This design was run with modified .lib files in place of the original ASAP7 PDK's. Gate delays, capacitances and power were changed (see the excerpt below), so these are not the results of the original ASAP7. The PDK's .lef, .gds and wire RC files are unchanged.

$ cat src/rtl/riscv_du_rf_access.sv
// Debug-unit bridge from a debugger register request to the core register-file debug port.
// Optional macro RV_DU_RF_ADDR_CHECK_EN rejects addresses with bits [11:5] set via an error ack.
module riscv_du_rf_access #(
    parameter int unsigned XLEN = 32
) (
    input  logic            clk_i,
    input  logic            rst_ni,
    input  logic            dbg_req_i,
    input  logic            dbg_we_i,
    input  logic [11:0]     dbg_addr_i,
    input  logic [XLEN-1:0] dbg_wdata_i,
    output logic            dbg_ack_o,
    output logic [XLEN-1:0] dbg_rdata_o,
    output logic            dbg_err_o,
    input  logic            du_stall_i,
    output logic            du_re_rf_o,
    output logic            du_we_rf_o,
    output logic [11:0]     du_addr_o,
    output logic [XLEN-1:0] du_d_o,
    input  logic [XLEN-1:0] du_rf_q_i
);

    typedef enum logic [2:0] {StIdle, StRd, StRdW, StRdCap, StWr, StAck} state_e;

    state_e            state_q;
    logic              ack_q;
    logic              err_q;
    logic              re_q;
    logic              we_q;
    logic [11:0]       addr_q;
    logic [XLEN-1:0]   wdata_q;
    logic [XLEN-1:0]   rdata_q;
    logic              addr_err;

`ifdef RV_DU_RF_ADDR_CHECK_EN
    assign addr_err = |dbg_addr_i[11:5];
`else
    logic unused_addr_hi;
    assign unused_addr_hi = ^dbg_addr_i[11:5];
    assign addr_err       = 1'b0;
`endif

    // Strobes are registered on the edge that enters RD/WR, so they line up with that state.
    always_ff @(posedge clk_i or negedge rst_ni) begin
        if (!rst_ni) begin
            state_q <= StIdle;
            ack_q   <= 1'b0;
            err_q   <= 1'b0;
            re_q    <= 1'b0;
            we_q    <= 1'b0;
            addr_q  <= '0;
            wdata_q <= '0;
            rdata_q <= '0;
        end else begin
            ack_q <= 1'b0;
            err_q <= 1'b0;
            re_q  <= 1'b0;
            we_q  <= 1'b0;
            unique case (state_q)
                StIdle: begin
                    if (dbg_req_i && du_stall_i) begin
                        if (addr_err) begin
                            state_q <= StAck;
                            ack_q   <= 1'b1;
                            err_q   <= 1'b1;
                        end else begin
                            addr_q <= {7'b0, dbg_addr_i[4:0]};
                            if (dbg_we_i) begin
                                state_q <= StWr;
                                wdata_q <= dbg_wdata_i;
                                // x0 is hardwired; the write still completes without a strobe.
                                we_q    <= |dbg_addr_i[4:0];
                            end else begin
                                state_q <= StRd;
                                re_q    <= 1'b1;
                            end
                        end
                    end
                end
                StRd:    state_q <= StRdW;
                StRdW:   state_q <= StRdCap;
                StRdCap: begin
                    rdata_q <= du_rf_q_i;
                    state_q <= StAck;
                    ack_q   <= 1'b1;
                end
                StWr: begin
                    state_q <= StAck;
                    ack_q   <= 1'b1;
                end
                StAck:   state_q <= StIdle;
                default: state_q <= StIdle;
            endcase
        end
    end

    assign dbg_ack_o   = ack_q;
    assign dbg_err_o   = err_q;
    assign dbg_rdata_o = rdata_q;
    assign du_re_rf_o  = re_q;
    assign du_we_rf_o  = we_q;
    assign du_addr_o   = addr_q;
    assign du_d_o      = wdata_q;

endmodule

$ cat config.mk
export PLATFORM = asap7
export DESIGN_NAME = riscv_du_rf_access
export DESIGN_NICKNAME = d
export VERILOG_FILES = /design/src/rtl/riscv_du_rf_access.sv
export SDC_FILE = /design/constraint.sdc
export NUM_CORES = 1
export LEC_CHECK = 0
export BC_NLDM_LIB_FILES = /design/modified/asap7sc7p5t_AO_RVT_FF_nldm_211120.lib /design/modified/asap7sc7p5t_INVBUF_RVT_FF_nldm_220122.lib /design/modified/asap7sc7p5t_OA_RVT_FF_nldm_211120.lib /design/modified/asap7sc7p5t_SIMPLE_RVT_FF_nldm_211120.lib /design/modified/asap7sc7p5t_SEQ_RVT_FF_nldm_220123.lib
export BUFFER_PORTS_ARGS = -buffer_cell BUFx2_ASAP7_75t_R
export CAP_MARGIN = 10
export CORE_MARGIN = 3
export CORE_UTILIZATION = 40
export CORNER = BC
export CTS_BUF_LIST = BUFx2_ASAP7_75t_R BUFx4_ASAP7_75t_R BUFx8_ASAP7_75t_R
export DETAILED_ROUTE_END_ITERATION = 10
export PLACE_DENSITY = 0.76
export SLEW_MARGIN = 0
export SYNTH_ARGS = -nofsm -noshare
export SYNTH_HDL_FRONTEND = slang
export SYNTH_SLANG_ARGS = --single-unit
$ cat constraint.sdc
# times in ps, capacitances in fF
create_clock -name clk_i -period 150 [get_ports clk_i]
set_input_delay 30 -clock clk_i [delete_from_list [all_inputs] [get_ports clk_i]]
set_output_delay 30 -clock clk_i [all_outputs]
set_load 3 [all_outputs]
$ cat asap7_excerpts/config.mk
# Excerpt of asap7/config.mk
# The design's config.mk overrides what is set with ?=.
export DONT_USE_CELLS          = *x1p*_ASAP7* *xp*_ASAP7*
export DONT_USE_CELLS          += SDF* ICG*
export PLACE_DENSITY ?= 0.60
export MIN_ROUTING_LAYER       ?= M2
export MIN_CLK_ROUTING_LAYER   ?= M4
export MAX_ROUTING_LAYER       ?= M7
$ cat asap7_excerpts/tech.lef
# Excerpt of asap7/lef/asap7_tech_1x_201209.lef
LAYER M1
  TYPE ROUTING ;
  DIRECTION VERTICAL ;
  PITCH 0.036 ;
  WIDTH 0.018 ;
END M1
LAYER M2
  TYPE ROUTING ;
  DIRECTION HORIZONTAL ;
  WIDTH 0.018 ;
  PITCH 0.045 0.036 ;
END M2
LAYER M3
  TYPE ROUTING ;
  DIRECTION VERTICAL ;
  PITCH 0.036 ;
  WIDTH 0.018 ;
END M3
LAYER M4
  TYPE ROUTING ;
  DIRECTION HORIZONTAL ;
  PITCH 0.048 ;
  WIDTH 0.024 ;
END M4
LAYER M5
  TYPE ROUTING ;
  DIRECTION VERTICAL ;
  PITCH 0.048 ;
  WIDTH 0.024 ;
END M5
LAYER M6
  TYPE ROUTING ;
  DIRECTION HORIZONTAL ;
  PITCH 0.064 ;
  WIDTH 0.032 ;
END M6
LAYER M7
  TYPE ROUTING ;
  DIRECTION VERTICAL ;
  PITCH 0.064 ;
  WIDTH 0.032 ;
  TYPE ROUTING ;
  DIRECTION VERTICAL ;
END M7
# Excerpt of asap7/lef/asap7sc7p5t_28_R_1x_220121a.lef
SITE asap7sc7p5t
  CLASS CORE ;
  SIZE 0.054 BY 0.270 ;
END asap7sc7p5t
$ cat asap7_excerpts/setRC.tcl
# Excerpt of asap7/setRC.tcl
# Resistance in kohm and capacitance in fF, per um of wire. Final timing uses extracted values instead.
set_layer_rc -layer M2 -resistance 4.62311E-02 -capacitance 1.84542E-01
set_layer_rc -layer M3 -resistance 3.63251E-02 -capacitance 1.53955E-01
set_layer_rc -layer M4 -resistance 2.03083E-02 -capacitance 1.89434E-01
set_layer_rc -layer M5 -resistance 1.93005E-02 -capacitance 1.71593E-01
set_layer_rc -layer M6 -resistance 1.18619E-02 -capacitance 1.76146E-01
set_layer_rc -layer M7 -resistance 1.25311E-02 -capacitance 1.47030E-01
set_wire_rc -signal -resistance 3.23151E-02 -capacitance 1.73323E-01
set_wire_rc -clock -resistance 5.13971E-02 -capacitance 1.44549E-01
$ cat asap7_excerpts/modified/cells.lib
/* modified .lib: these are not the original PDK's values */
/* Excerpt of the modified library that the flow read. It holds, for a selection of cell families,
   the type with the most instances after synthesis of the first run. It also covers part of the
   worst setup path after layout of the first run. Delay tables are given for some arcs of that
   path, cut to the rows and columns near its slews and loads. Further tables are examples, with
   their first few index points only. Units and nominal conditions, the same in each file, are given
   once. Other cells, attributes and tables are omitted. */
/* /design/modified/asap7sc7p5t_AO_RVT_FF_nldm_211120.lib (modified) */
library (asap7sc7p5t_AO_RVT_FF_nldm_211120) {
  delay_model : table_lookup;
  capacitive_load_unit (1,ff);
  leakage_power_unit : "1pW";
  time_unit : "1ps";
  voltage_unit : "1V";
  nom_voltage : 0.77;
  lu_table_template (delay_template_7x7_x1) {
    variable_1 : input_net_transition;
    variable_2 : total_output_net_capacitance;
  }
  power_lut_template (power_template_7x7_x1) {
    variable_1 : input_transition_time;
    variable_2 : total_output_net_capacitance;
  }
  cell (AOI21x1_ASAP7_75t_R) {
    area : 0.11664;
    leakage_power () {
      value : 130.076;
    }
    pin (Y) {
      direction : output;
      function : "(!A1 * !B) + (!A2 * !B)";
      timing () {
        related_pin : "A1";
        timing_sense : negative_unate;
        timing_type : combinational;
        cell_rise (delay_template_7x7_x1) {
          index_1 ("5, 10, 20");
          index_2 ("0.36, 0.72, 1.44");
          values ( \
            "4.41642, 5.18323, 6.64427", \
            "5.11218, 5.96464, 7.45099", \
            "6.06409, 7.04565, 8.79808" \
          );
        }
      }
      internal_power () {
        related_pin : "B";
        when : "(!A1 * !A2)";
        rise_power (power_template_7x7_x1) {
          index_1 ("5, 10");
          index_2 ("0.36, 0.72");
          values ( \
            "0.25984, 0.263666", \
            "0.255467, 0.25759" \
          );
        }
      }
    }
    pin (A1) {
      direction : input;
      capacitance : 1.59933;
    }
    pin (A2) {
      direction : input;
      capacitance : 1.4058;
    }
    pin (B) {
      direction : input;
      capacitance : 1.60169;
    }
  }
}
/* /design/modified/asap7sc7p5t_INVBUF_RVT_FF_nldm_220122.lib (modified) */
library (asap7sc7p5t_INVBUF_RVT_FF_nldm_211120) {
  lu_table_template (delay_template_7x7_x1) {
    variable_1 : input_net_transition;
    variable_2 : total_output_net_capacitance;
  }
  cell (BUFx2_ASAP7_75t_R) {
    area : 0.0729;
    leakage_power () {
      value : 106.984;
    }
    pin (Y) {
      direction : output;
      function : "A";
    }
    pin (A) {
      direction : input;
      capacitance : 0.565501;
    }
  }
  cell (BUFx6f_ASAP7_75t_R) {
    area : 0.1458;
    pin (Y) {
      direction : output;
      function : "A";
      timing () {
        related_pin : "A";
        timing_sense : positive_unate;
        timing_type : combinational;
        cell_rise (delay_template_7x7_x1) {
          index_1 ("10, 20, 40");
          index_2 ("11.52, 23.04");
          values ( \
            "11.6294, 15.2427", \
            "13.3495, 16.9848", \
            "15.7578, 19.3917" \
          );
        }
      }
    }
    pin (A) {
      direction : input;
      capacitance : 1.3065;
    }
  }
  cell (INVx1_ASAP7_75t_R) {
    area : 0.04374;
    leakage_power () {
      value : 49.5766;
    }
    pin (Y) {
      direction : output;
      function : "!A";
      timing () {
        related_pin : "A";
        timing_sense : negative_unate;
        timing_type : combinational;
        cell_rise (delay_template_7x7_x1) {
          index_1 ("10, 20, 40");
          index_2 ("0.72, 1.44, 2.88");
          values ( \
            "6.28242, 8.33379, 11.9588", \
            "8.25202, 10.9769, 15.2706", \
            "11.0035, 14.6169, 20.3687" \
          );
        }
      }
    }
    pin (A) {
      direction : input;
      capacitance : 0.717902;
    }
  }
}
/* /design/modified/asap7sc7p5t_OA_RVT_FF_nldm_211120.lib (modified) */
library (asap7sc7p5t_OA_RVT_FF_nldm_211120) {
  lu_table_template (delay_template_7x7_x1) {
    variable_1 : input_net_transition;
    variable_2 : total_output_net_capacitance;
  }
  power_lut_template (power_template_7x7_x1) {
    variable_1 : input_transition_time;
    variable_2 : total_output_net_capacitance;
  }
  cell (OA21x2_ASAP7_75t_R) {
    area : 0.10206;
    leakage_power () {
      value : 133.784;
    }
    pin (Y) {
      direction : output;
      function : "(A1 * B) + (A2 * B)";
      timing () {
        related_pin : "A2";
        timing_sense : positive_unate;
        timing_type : combinational;
        cell_rise (delay_template_7x7_x1) {
          index_1 ("20, 40, 80");
          index_2 ("1.44, 2.88, 5.76");
          values ( \
            "13.5232, 15.2958, 18.3535", \
            "16.134, 17.953, 21.0585", \
            "19.5922, 21.4413, 24.556" \
          );
        }
      }
      internal_power () {
        related_pin : "B";
        when : "(!A1 * A2)";
        rise_power (power_template_7x7_x1) {
          index_1 ("5, 10, 20");
          index_2 ("1.44, 2.88, 5.76");
          values ( \
            "0.185724, 0.194319, 0.203897", \
            "0.180677, 0.188702, 0.198789", \
            "0.176609, 0.182351, 0.185889" \
          );
        }
      }
    }
    pin (A1) {
      direction : input;
      capacitance : 0.630724;
    }
    pin (A2) {
      direction : input;
      capacitance : 0.66146;
    }
    pin (B) {
      direction : input;
      capacitance : 0.649047;
    }
  }
}
/* /design/modified/asap7sc7p5t_SIMPLE_RVT_FF_nldm_211120.lib (modified) */
library (asap7sc7p5t_SIMPLE_RVT_FF_nldm_250407) {
  lu_table_template (delay_template_7x7) {
    variable_1 : input_net_transition;
    variable_2 : total_output_net_capacitance;
  }
  cell (AND2x2_ASAP7_75t_R) {
    area : 0.08748;
    cell_leakage_power : 75.8533;
    leakage_power () {
      value : 75.8533;
    }
    pin (Y) {
      direction : output;
      function : "(A * B)";
    }
    pin (A) {
      direction : input;
      capacitance : 0.588148;
    }
    pin (B) {
      direction : input;
      capacitance : 0.600091;
    }
  }
  cell (AND3x1_ASAP7_75t_R) {
    area : 0.08748;
    pin (Y) {
      direction : output;
      function : "(A * B * C)";
      timing () {
        related_pin : "C";
        timing_sense : positive_unate;
        timing_type : combinational;
        cell_rise (delay_template_7x7) {
          index_1 ("10, 20");
          index_2 ("5.76, 11.52");
          values ( \
            "19.7103, 28.8673", \
            "20.4508, 29.6059" \
          );
        }
      }
    }
    pin (A) {
      direction : input;
      capacitance : 0.679455;
    }
    pin (B) {
      direction : input;
      capacitance : 0.636945;
    }
    pin (C) {
      direction : input;
      capacitance : 0.671234;
    }
  }
  cell (NOR2x1_ASAP7_75t_R) {
    area : 0.08748;
    cell_leakage_power : 69.7268;
    leakage_power () {
      value : 69.7268;
    }
    pin (Y) {
      direction : output;
      function : "(!A * !B)";
      timing () {
        related_pin : "A";
        timing_sense : negative_unate;
        timing_type : combinational;
        cell_rise (delay_template_7x7) {
          index_1 ("5, 10, 20");
          index_2 ("0.72, 1.44");
          values ( \
            "5.4229, 6.93272", \
            "6.39697, 7.95498", \
            "7.65188, 9.50947" \
          );
        }
      }
    }
    pin (A) {
      direction : input;
      capacitance : 1.13302;
    }
    pin (B) {
      direction : input;
      capacitance : 1.14836;
    }
  }
  cell (OR4x1_ASAP7_75t_R) {
    area : 0.10206;
    cell_leakage_power : 93.5574;
    leakage_power () {
      value : 93.5574;
    }
    pin (Y) {
      direction : output;
      function : "(A) + (B) + (C) + (D)";
      timing () {
        related_pin : "A";
        timing_sense : positive_unate;
        timing_type : combinational;
        cell_rise (delay_template_7x7) {
          index_1 ("5, 10");
          index_2 ("0.72, 1.44");
          values ( \
            "7.45113, 8.98959", \
            "8.51577, 10.0561" \
          );
        }
      }
    }
    pin (A) {
      direction : input;
      capacitance : 0.663499;
    }
    pin (B) {
      direction : input;
      capacitance : 0.619781;
    }
    pin (C) {
      direction : input;
      capacitance : 0.618457;
    }
    pin (D) {
      direction : input;
      capacitance : 0.636747;
    }
  }
  cell (TIEHIx1_ASAP7_75t_R) {
    area : 0.04374;
    cell_leakage_power : 1.29727;
    leakage_power () {
      value : 1.29727;
    }
    pin (H) {
      direction : output;
      function : "1";
    }
  }
  cell (XOR2x2_ASAP7_75t_R) {
    area : 0.16038;
    cell_leakage_power : 124.599;
    leakage_power () {
      value : 124.599;
    }
    pin (Y) {
      direction : output;
      function : "(A * !B) + (!A * B)";
      timing () {
        related_pin : "A";
        timing_sense : non_unate;
        timing_type : combinational;
        cell_rise (delay_template_7x7) {
          index_1 ("5, 10, 20");
          index_2 ("1.44, 2.88");
          values ( \
            "22.5321, 25.0538", \
            "23.9633, 26.4891", \
            "26.4525, 28.9804" \
          );
        }
      }
    }
    pin (A) {
      direction : input;
      capacitance : 1.16512;
    }
    pin (B) {
      direction : input;
      capacitance : 1.26564;
    }
  }
}
/* /design/modified/asap7sc7p5t_SEQ_RVT_FF_nldm_220123.lib (modified) */
library (asap7sc7p5t_SEQ_RVT_FF_nldm_220123) {
  lu_table_template (delay_template_7x7) {
    variable_1 : input_net_transition;
    variable_2 : total_output_net_capacitance;
  }
  power_lut_template (passive_power_template_7x1) {
    variable_1 : input_transition_time;
  }
  cell (DFFASRHQNx1_ASAP7_75t_R) {
    area : 0.37908;
    leakage_power () {
      value : 251.686;
    }
    pin (QN) {
      direction : output;
      function : "IQN";
      timing () {
        related_pin : "CLK";
        timing_sense : non_unate;
        timing_type : rising_edge;
        cell_fall (delay_template_7x7) {
          index_1 ("5, 10, 20");
          index_2 ("2.88, 5.76, 11.52");
          values ( \
            "25.7161, 31.0144, 39.5591", \
            "26.562, 31.8587, 40.4031", \
            "28.1045, 33.4015, 41.9444" \
          );
        }
      }
    }
    pin (CLK) {
      direction : input;
      capacitance : 0.588688;
      internal_power () {
        when : "(!D * !RESETN * !SETN * !QN)";
        rise_power (passive_power_template_7x1) {
          index_1 ("5, 10, 20");
          values ( \
            "0.25422, 0.250542, 0.246979" \
          );
        }
      }
    }
    pin (D) {
      direction : input;
      capacitance : 0.729412;
    }
    pin (RESETN) {
      direction : input;
      capacitance : 0.939404;
    }
    pin (SETN) {
      direction : input;
      capacitance : 1.36242;
    }
    ff (IQN,IQNN) {
      clear : "!SETN";
      clocked_on : "CLK";
      next_state : "!D";
      preset : "!RESETN";
    }
  }
}
Results with the modified .lib:
### Cells and area after synthesis of the first run, for the excerpt's cell types

Instances and area
* INVx1: number 76, area of all instances 3.324 um2
* DFFASRHQNx1: number 75, area of all instances 28.431 um2
* OA21x2: number 33, area of all instances 3.368 um2
* OR4x1: number 33, area of all instances 3.368 um2
* AOI21x1: number 32, area of all instances 3.732 um2
* BUFx2: number 20, area of all instances 1.458 um2
* BUFx6f: number 8, area of all instances 1.166 um2
* NOR2x1: number 5, area of all instances 0.437 um2
* AND2x2: number 4, area of all instances 0.350 um2
* XOR2x2: number 1, area of all instances 0.160 um2
* AND3x1: number 1, area of all instances 0.087 um2
* TIEHIx1: number 1, area of all instances 0.044 um2
* types not in the excerpt (10): number 51, area of all instances 5.438 um2
* total: number 340, area of all instances 51.365 um2

### Worst setup path after layout of the first run, arc by arc

With extracted wires. A load is pins plus wire; the timer also models wire resistance, so a delay can differ from the table's value at that load.

* path type: reg-to-reg
* launch clock arrival: 30.5 ps

Arcs
* DFFASRHQNx1: timing arc CLK -> QN, edge in and out rise -> fall, input wire delay 0.0 ps, slew at the input 12.4 ps, fanout 12, load 10.36 fF, cell delay 38.0 ps, output arrival 68.5 ps
* INVx1: timing arc A -> Y, edge in and out fall -> rise, input wire delay 1.0 ps, slew at the input 37.5 ps, fanout 2, load 1.54 fF, cell delay 14.5 ps, output arrival 84.0 ps
* AND3x1: timing arc C -> Y, edge in and out rise -> rise, input wire delay 0.1 ps, slew at the input 17.7 ps, fanout 9, load 8.43 fF, cell delay 23.2 ps, output arrival 107.3 ps
* BUFx6f: timing arc A -> Y, edge in and out rise -> rise, input wire delay 1.8 ps, slew at the input 35.0 ps, fanout 26, load 21.71 fF, cell delay 15.0 ps, output arrival 124.1 ps
* OA21x2: timing arc A2 -> Y, edge in and out rise -> rise, input wire delay 8.2 ps, slew at the input 31.0 ps, fanout 1, load 0.80 fF, cell delay 14.1 ps, output arrival 146.4 ps

* arrival time: 146.5 ps
* required time: 172.5 ps
* setup slack: 26.0 ps

Results with the modified .lib:
==> flow_summary_export.csv, run 1 <==
group,metric,value,unit
sta,fin_ws,26.0,ps
yosys,ys_seq_elements,75,
final_layout,multiInputGateArea,16.1,µm²
floorplanning,core,125,µm²
worst_setup_path,crit_arrival,147,ps
final_layout,finalInstanceArea,67.4,µm²
cts,clock_latency,31,ps
yosys,ys_warn_count,1,
drt,routedWlPerCell,2.25,µm
pwr,power_density,54800,mW/mm²
drt,viasPerCell,6.04,
cts,cts_tree,"done",
final_layout,layout-drive-gt1-share,43.2,%
min_path,hold_path_class,"in2async",
worst_setup_path,cp_top_family,"flip-flops",
drt,num_vias,3878,
final_layout,seqCellArea,28.4,µm²
worst_setup_path,crit_required,173,ps
global_routing,grtUsageTotal,5.78,%
final_layout,fillCellCount,651,
pwr,max-vdd-ir-drop,23.0,mV
yosys,synth_area,51.4,µm²
cts,cts.hold.buffers_added,0,
placed_design,portBuffers,145,
outcome,status,"finished, final reports clean",
yosys,yosysUniqueCellTypes,22,
cts,h-tree-depth,3,
yosys,synth-main-ff-cell,"DFFASRHQNx1",
global_routing,grt_max_degree,36,
sta,rsz0062_at_grt,"false",
yosys,netlist.area_leader.share,55.4,%
cts,cts_buffers,9,
cts,ctsRootBufferMaster,"BUFx4",
drt,totalWireLength,1450,µm
drt,firstDrtPassIters,2,
floorplanning,die_area,300,µm²
worst_setup_path,worstSetupPathType,"reg2reg",
global_routing,grt_pass1_vias,3755,
worst_setup_path,path_cells,"INVx1 -> AND3x1 -> BUFx6f -> OA21x2",
cts,cts_setup_buffers,0,
global_routing,grt_pass1_wl,2170,µm
global_routing,grt_overflow,0,
cts,path_clk_slew,13,ps
drt,ant_nets,0,
worst_setup_path,endpoint_kind,"register",
floorplanning,die_h,17.3,µm
worst_setup_path,start_kind,"register",
final_layout,insertedDiodeCount,0,
placed_design,placedInstanceArea,65.8,µm²
yosys,postSynthAreaPerCell,0.151,µm²
pwr,p_leak,37.6,nW
worst_setup_path,slowest_stage,"DFFASRHQNx1",
worst_setup_path,cp_max_fo,26,
yosys,seq_area_frac_synth,55.4,%
sta,period_share,82.7,%
floorplanning,rows,41,
placed_design,place_ws,32.7,ps
worst_setup_path,slowest_delay,38,ps
sta,final_hold_viol_count,0,
yosys,synth.most_common_cell,"INVx1",
final_layout,nets,636,
placed_design,dp_hpwl,1170,µm
yosys,yosysTopAreaCell,"DFFASRHQNx1",
drt,drc,0,
sta,setup_viol,0,
sta,maxSlewViolCount,0,
yosys,syn_inst,340,
sta,finalSetupTns,0,ps
final_layout,syn_to_final_growth,31.1,%
floorplanning,initial_core_util,41.1,%
cts,cts_resized,0,
run,cap_viol_max_count,0,
sta,slew-limit-headroom,83.9,%
cts,cts_sinks,75,
yosys,synthTopCellsByCount,"76 x INVx1, 75 x DFFASRHQNx1, 33 x OA21x2, 33 x OR4x1, 32 x AOI21x1",
cts,cts_max_path_buffers,2,
sta,finalCriticalPeriod,124,ps
floorplanning,die_w,17.3,µm
sta,max_freq,8070,MHz
worst_setup_path,crit_buf_inv,2,
placed_design,place_congestion,0.522,
sta,worst_pin_slew,51.6,ps
yosys,synth_area_leaders,"DFFASRHQNx1 55%, AOI21x1 7.3%, OA21x2 6.6%, OR4x1 6.6%, INVx1 6.5%",
sta,fin_worst_skew,1.78,ps
yosys,async_reset_ff_share,100,%
drt,drt-initial-drc-count,107,
floorplanning,ioPinCount,161,
-- sequential cells by signal (all words and copies together) (netlist names) --
register / flops
dbg_rdata_o: 32
state_q: 3
du_we_rf_o: 1
dbg_ack_o: 1
du_addr_o: 5
du_d_o: 32
du_re_rf_o: 1
-- metal layers --
layer  GRT usage, %  up-vias  wire length, µm
M2             10.8     2046              466
M5             3.10        0              118
M3             9.23      302              550
M7                0        -                0
M4             6.03       94              310
M6                0        0                0
M1                -     1436                -
-- where the power goes --
group          switching, mW  total, mW  leakage [nW]  internal, mW
sequential             0.270       1.27          11.7          1.00
combinational           1.12       1.95          24.4         0.833
clock                  0.277      0.471          1.42         0.195
-- through the flow --
stage,utilization (%),total power [mW],instances,hold slack (ps)
floorplan,-,2.71,421,20.7
global placement,52.7,3.23,626,30.5
detailed placement,52.7,3.26,626,30.8
CTS,53.9,3.73,642,9.23
global route,53.9,3.86,642,8.12
finish,53.9,3.69,642,10.1
-- worst reg2reg max path, stage delays in order, from the launching register on --
cell	delay (ps)
DFFASRHQNx1	38
INVx1	16
AND3x1	23
BUFx6f	17
OA21x2	22
-- final cells by class --
type | count | area share, %
sequential | 75 | 42.2
multi-input combinational | 153 | 23.9
timing repair buffer | 157 | 17.8
tie | 83 | 5.39
inverter | 76 | 4.94
tap | 82 | 3.55
clock buffer | 13 | 1.97
clock inverter | 3 | 0.303
-- logic make-up after synthesis --
group                  count (synthesis)  share of synthesized area (%)
AO/OA/AOI/OAI                        107                           21.9
other                                  2                          0.170
flip-flops                            75                           55.4
XOR/XNOR                               1                          0.312
buffers and inverters                110                           13.2
AND/OR/NAND/NOR                       45                           9.11
-- placed cells by master, fill, tap and decap left out, drive strengths merged, types with 5 or more instances in the layout --
cell type,count
AOI21,32
NOR2,5
INV,79
TIELO,8
OR4,33
AO21,41
OA21,33
TIEHI,75
DFFASRHQN,75
AND2,5
BUF,170
-- worst paths after layout --
kind                                start        endpoint  slack (ps)  depth (start not counted)
setup / recovery               state_q[1]  dbg_rdata_o[3]          26                          4
hold / removal                     rst_ni       du_d_o[1]          10                          1
setup reg to reg               state_q[1]  dbg_rdata_o[3]          26                          4
hold reg to reg                state_q[2]      state_q[1]          30                          1
max in group asynchronous          rst_ni      du_d_o[27]         105                          2
min in group clk_i         dbg_wdata_i[0]       du_d_o[0]          10                          2
Power figures use the tool's default switching activity.
==> inputs of run 2 (changes only) <==
- PLACE_DENSITY: 0.76 -> 0.79
- clock period: 150 -> 102 ps (I/O delays scaled with it)
Results with the modified .lib:
==> flow_summary_export.csv, run 2 (synthesis gave the netlist of run 1 again) <==
group,metric,value,unit
pwr,max-vdd-ir-drop,32.2,mV
drt,viasPerCell,5.99,
final_layout,mostFrequentLayoutCells,"168 x BUFx2, 76 x INVx1, 75 x DFFASRHQNx1, 75 x TIEHIx1",
worst_setup_path,endpoint_kind,"register",
pwr,intPower,3.02,mW
floorplanning,rows,41,
run,cap_viol_max_count,0,
drt,firstDrtPassIters,4,
pwr,p_leak,39.7,nW
drt,wl_m3,570,µm
cts,path_clk_slew,12,ps
cts,cts_sinks,75,
cts,cts_buffers,9,
worst_setup_path,crit_required,125,ps
global_routing,grt_overflow,0,
sta,finalCriticalPeriod,101,ps
pwr,power_frac_clock,12.0,%
drt,num_vias,4036,
pwr,seqPwrFrac,33.3,%
final_layout,final_cells,674,
cts,clock_latency,31,ps
sta,fin_ws,1.19,ps
sta,worst_pin_slew,56.6,ps
global_routing,grt_max_degree,35,
placed_design,portBuffers,145,
worst_setup_path,crit_arrival,124,ps
placed_design,dp_hpwl,1210,µm
cts,cts_tree,"done",
outcome,status,"finished, final reports clean",
drt,totalWireLength,1500,µm
drt,drc,0,
pwr,p_sw_share,45.1,%
floorplanning,die_area,300,µm²
sta,fin_worst_skew,2.41,ps
floorplanning,ioPinCount,161,
cts,ctsRootBufferMaster,"BUFx4",
sta,period_share,98.8,%
worst_setup_path,start_kind,"register",
floorplanning,initial_core_util,41.1,%
sta,final_hold_viol_count,0,
pwr,p_sw,2.48,mW
drt,wl_m4,310,µm
final_layout,layout-drive-gt1-share,46.3,%
sta,finalSetupTns,0,ps
floorplanning,die_h,17.3,µm
global_routing,grt_pass1_vias,3826,
floorplanning,core,125,µm²
pwr,p_comb_share,54.7,%
drt,ant_nets,0,
sta,slew-limit-headroom,82.3,%
final_layout,insertedDiodeCount,0,
worst_setup_path,worstSetupPathType,"reg2reg",
cts,cts_resized,0,
min_path,hold_path_class,"in2reg",
final_layout,final_common_cell,"BUFx2",
pwr,power_density,78800,mW/mm²
sta,setup_viol,0,
sta,maxSlewViolCount,0,
final_layout,syn_to_final_growth,35.9,%
placed_design,place_inst,632,
placed_design,place_congestion,0.534,
cts,h-tree-depth,3,
final_layout,finalCoreUtilization,55.9,%
final_layout,nets,669,
floorplanning,die_w,17.3,µm
global_routing,grtUsageTotal,5.88,%
worst_setup_path,cp_max_fo,33,
placed_design,place_ws,3.28,ps
drt,drt-initial-drc-count,84,
drt,wl_m2,501,µm
global_routing,grt_pass1_wl,2210,µm
sta,max_freq,9920,MHz
cts,cts_max_path_buffers,2,
drt,routedWlPerCell,2.22,µm
==> run 2: layer usage <==
layer / share of wire (%) / track usage (%) / up-vias
M1: - / - / 1501
M6: 0 / 0 / 0
M7: 0 / 0 / -
M2: 33 / 11.5 / 2121
M3: 38 / 8.92 / 341
M4: 21 / 5.78 / 73
M5: 7.7 / 3.47 / 0
==> run 2: final cells by class <==
cell class | instances | area (µm²)
tie cells | 83 | 3.63
clock inverters | 4 | 0.262
well taps | 82 | 2.39
flip-flops and latches | 75 | 28.4
multi-input cells | 153 | 16.1
fillers | 641 | 55.1
clock buffers | 11 | 1.12
inverters | 76 | 3.32
repair buffers | 190 | 14.6
==> run 2: critical path: stages, from the launching register on <==
cell         delay (ps)
DFFASRHQNx1          26
AND5x2               20
AND2x4               16
AO21x2               17
==> run 2: path summary, 6_finish.rpt <==
path | from | endpoint | slack [ps] | cells after the start
min reg2reg | du_d_o[0] | du_d_o[0] | 31 | 2
max | state_q[1] | du_d_o[30] | 1 | 3
min | dbg_addr_i[0] | du_addr_o[0] | 2 | 2
max reg2reg | state_q[1] | du_d_o[30] | 1 | 3
max in group asynchronous | rst_ni | du_d_o[25] | 63 | 3
min in group asynchronous | rst_ni | du_d_o[7] | 6 | 2
==> run 2: stage by stage <==
step	hold WS, ps	instance area, µm²	total power [mW]
finish	1.73	69.8	5.50
global route	0.0560	69.8	5.74
CTS	0.116	68.2	5.50
detailed placement	30.7	66.4	4.83
global placement	30.5	66.4	4.79
floorplan	11.1	54.9	3.98
==> run 2: what timing repair did <==
| action | 4_1_cts | 5_1_grt |
|---|---|---|
| setup buffers | 0 | 4 |
| endpoints found under the setup margin | 0 | 29 |
| hold buffers | 5 | 18 |
| hold endpoints to repair | 15 | 18 |
==> run 2: power groups by stage <==
stage	clock network (mW)	logic (mW)	registers, mW
floorplan	0	2.17	1.81
global placement	0	2.94	1.85
detailed placement	0	2.97	1.86
CTS	0.672	2.98	1.84
global route	0.707	3.17	1.86
finish	0.659	3.01	1.83
==> inputs of run 3 (changes only) <==
- CORE_UTILIZATION: 40 -> 46
- HOLD_SLACK_MARGIN: unset -> 15.0
- PLACE_DENSITY: 0.79 -> 0.87
Results with the modified .lib:
==> flow_summary_export.csv, run 3 (synthesis gave the netlist of run 1 again) <==
group,metric,value,unit
cts,cts_sinks,75,
final_layout,syn_to_final_growth,57.4,%
cts,h-tree-depth,3,
final_layout,multiInputGateArea,16.2,µm²
final_layout,nets,812,
worst_setup_path,endpoint_kind,"register",
cts,path_clk_slew,22,ps
min_path,hold_path_class,"in2reg",
sta,final_hold_viol_count,0,
worst_setup_path,cp_max_fo,33,
cts,clock_latency,32,ps
sta,max_freq,9550,MHz
drt,ant_nets,0,
cts,cts_tree,"done",
floorplanning,initial_core_util,47.5,%
drt,drt-initial-drc-count,140,
floorplanning,core,108,µm²
drt,viasPerCell,6.09,
drt,routedWlPerCell,2.22,µm
pwr,power_density,73000,mW/mm²
floorplanning,rows,38,
final_layout,insertedDiodeCount,0,
placed_design,dp_hpwl,1200,µm
pwr,p_leak,48.9,nW
drt,num_vias,4943,
worst_setup_path,path_cells,"AND5x2 -> AND2x6 -> AO21x2",
global_routing,grt_overflow,0,
sta,finalCriticalPeriod,105,ps
worst_setup_path,worstSetupPathType,"reg2reg",
sta,finalSetupTns,-19.2,ps
final_layout,mostFrequentLayoutCells,"297 x BUFx2, 75 x INVx1, 75 x DFFASRHQNx1, 75 x TIEHIx1, 37 x BUFx3",
worst_setup_path,cp_top_family,"simple AND/OR/NAND/NOR gates",
worst_setup_path,slowest_stage,"DFFASRHQNx1",
placed_design,place_congestion,0.530,
pwr,max-vdd-ir-drop,32.8,mV
floorplanning,ioPinCount,161,
cts,ctsRootBufferMaster,"BUFx2",
sta,worst_pin_slew,42.9,ps
global_routing,grt_max_degree,34,
floorplanning,die_area,274,µm²
worst_setup_path,crit_arrival,127,ps
final_layout,final_common_cell,"BUFx2",
drt,drc,0,
drt,firstDrtPassIters,4,
worst_setup_path,crit_buf_inv,0,
global_routing,grt_pass1_vias,4625,
global_routing,grtUsageTotal,7.10,%
sta,period_share,103,%
sta,rsz0062_at_grt,"true",
sta,slew-limit-headroom,86.6,%
global_routing,grt_pass1_wl,2500,µm
sta,fin_ws,-2.66,ps
final_layout,layout-drive-gt1-share,57.1,%
floorplanning,die_h,16.6,µm
placed_design,place_inst,626,
cts,cts_max_path_buffers,2,
worst_setup_path,slowest_delay,29,ps
placed_design,portBuffers,145,
worst_setup_path,crit_required,125,ps
run,cap_viol_max_count,0,
final_layout,seqCellArea,28.4,µm²
final_layout,final_cells,812,
worst_setup_path,start_kind,"register",
sta,maxSlewViolCount,0,
outcome,status,"finished, violations left",
sta,fin_worst_skew,4.01,ps
final_layout,fillCellCount,436,
outcome,violations,"setup timing",
cts,cts_buffers,9,
drt,totalWireLength,1810,µm
final_layout,finalCoreUtilization,74.8,%
sta,setup_viol,17,
floorplanning,die_w,16.6,µm
==> run 3: cell types whose count changed in the layout (fill, tap and decap cells not counted), sizes merged <==
cell,before,now
BUF,201,343
INV,80,82
==> run 3: final timing paths <==
check | start | end | slack (ps) | cells after the start
worst max-delay path | state_q[1] | du_d_o[18] | -3 | 3
worst min-delay path | du_stall_i | state_q[0] | 16 | 4
worst max register to register | state_q[1] | du_d_o[18] | -3 | 3
worst min register to register | state_q[2] | state_q[1] | 28 | 1
max in group asynchronous | rst_ni | dbg_rdata_o[6] | 62 | 5
min in group asynchronous | rst_ni | dbg_rdata_o[28] | 22 | 5
==> run 3: cell type report <==
cell class              count  area share (%)
multi-input cells         153            20.0
clock inverters             6           0.559
well taps                  76            2.74
repair buffers            333            32.0
inverters                  76            4.13
flip-flops and latches     75            35.2
clock buffers              10           0.938
tie cells                  83            4.49
==> run 3: through the flow <==
step / setup WS (ps) / hold WS [ps] / instance area [µm²] / total power, mW
after floorplan: 3.57 / 11.1 / 54.9 / 3.98
after global placement: 4.80 / 29.4 / 66.5 / 4.80
after detailed placement: 3.84 / 29.5 / 66.5 / 4.86
after CTS: 1.68 / 13.7 / 77.1 / 5.56
after global routing: -5.51 / 15.3 / 80.8 / 6.12
final: -2.66 / 16.3 / 80.8 / 5.90
==> run 3: power breakdown <==
part           internal [mW]  switching [mW]  leakage (nW)
combinational           1.60            1.91          36.1
sequential              1.46           0.328          11.7
clock                  0.151           0.448          1.05
==> run 3: layer usage <==
layer | global-route usage, % | up-vias | wire length, µm | part of all wire, %
M1 | - | 1788 | - | -
M2 | 12.8 | 2600 | 524 | 29
M3 | 13.6 | 460 | 848 | 47
M4 | 5.67 | 95 | 327 | 18
M5 | 3.02 | 0 | 105 | 5.8
M6 | 0 | 0 | 0 | 0
M7 | 0 | - | 0 | 0
==> run 3: worst register-to-register path: stages (launching register included) <==
cell and delay (ps):
DFFASRHQNx1 29, AND5x2 22, AND2x6 15, AO21x2 28
==> run 3: what timing repair did <==
action                                 4_1_cts  5_1_grt
endpoints found under the hold margin      145       17
setup endpoints to repair                    0       55
setup buffers                                0       24
hold buffers                               129       16
resized for setup                            0        6
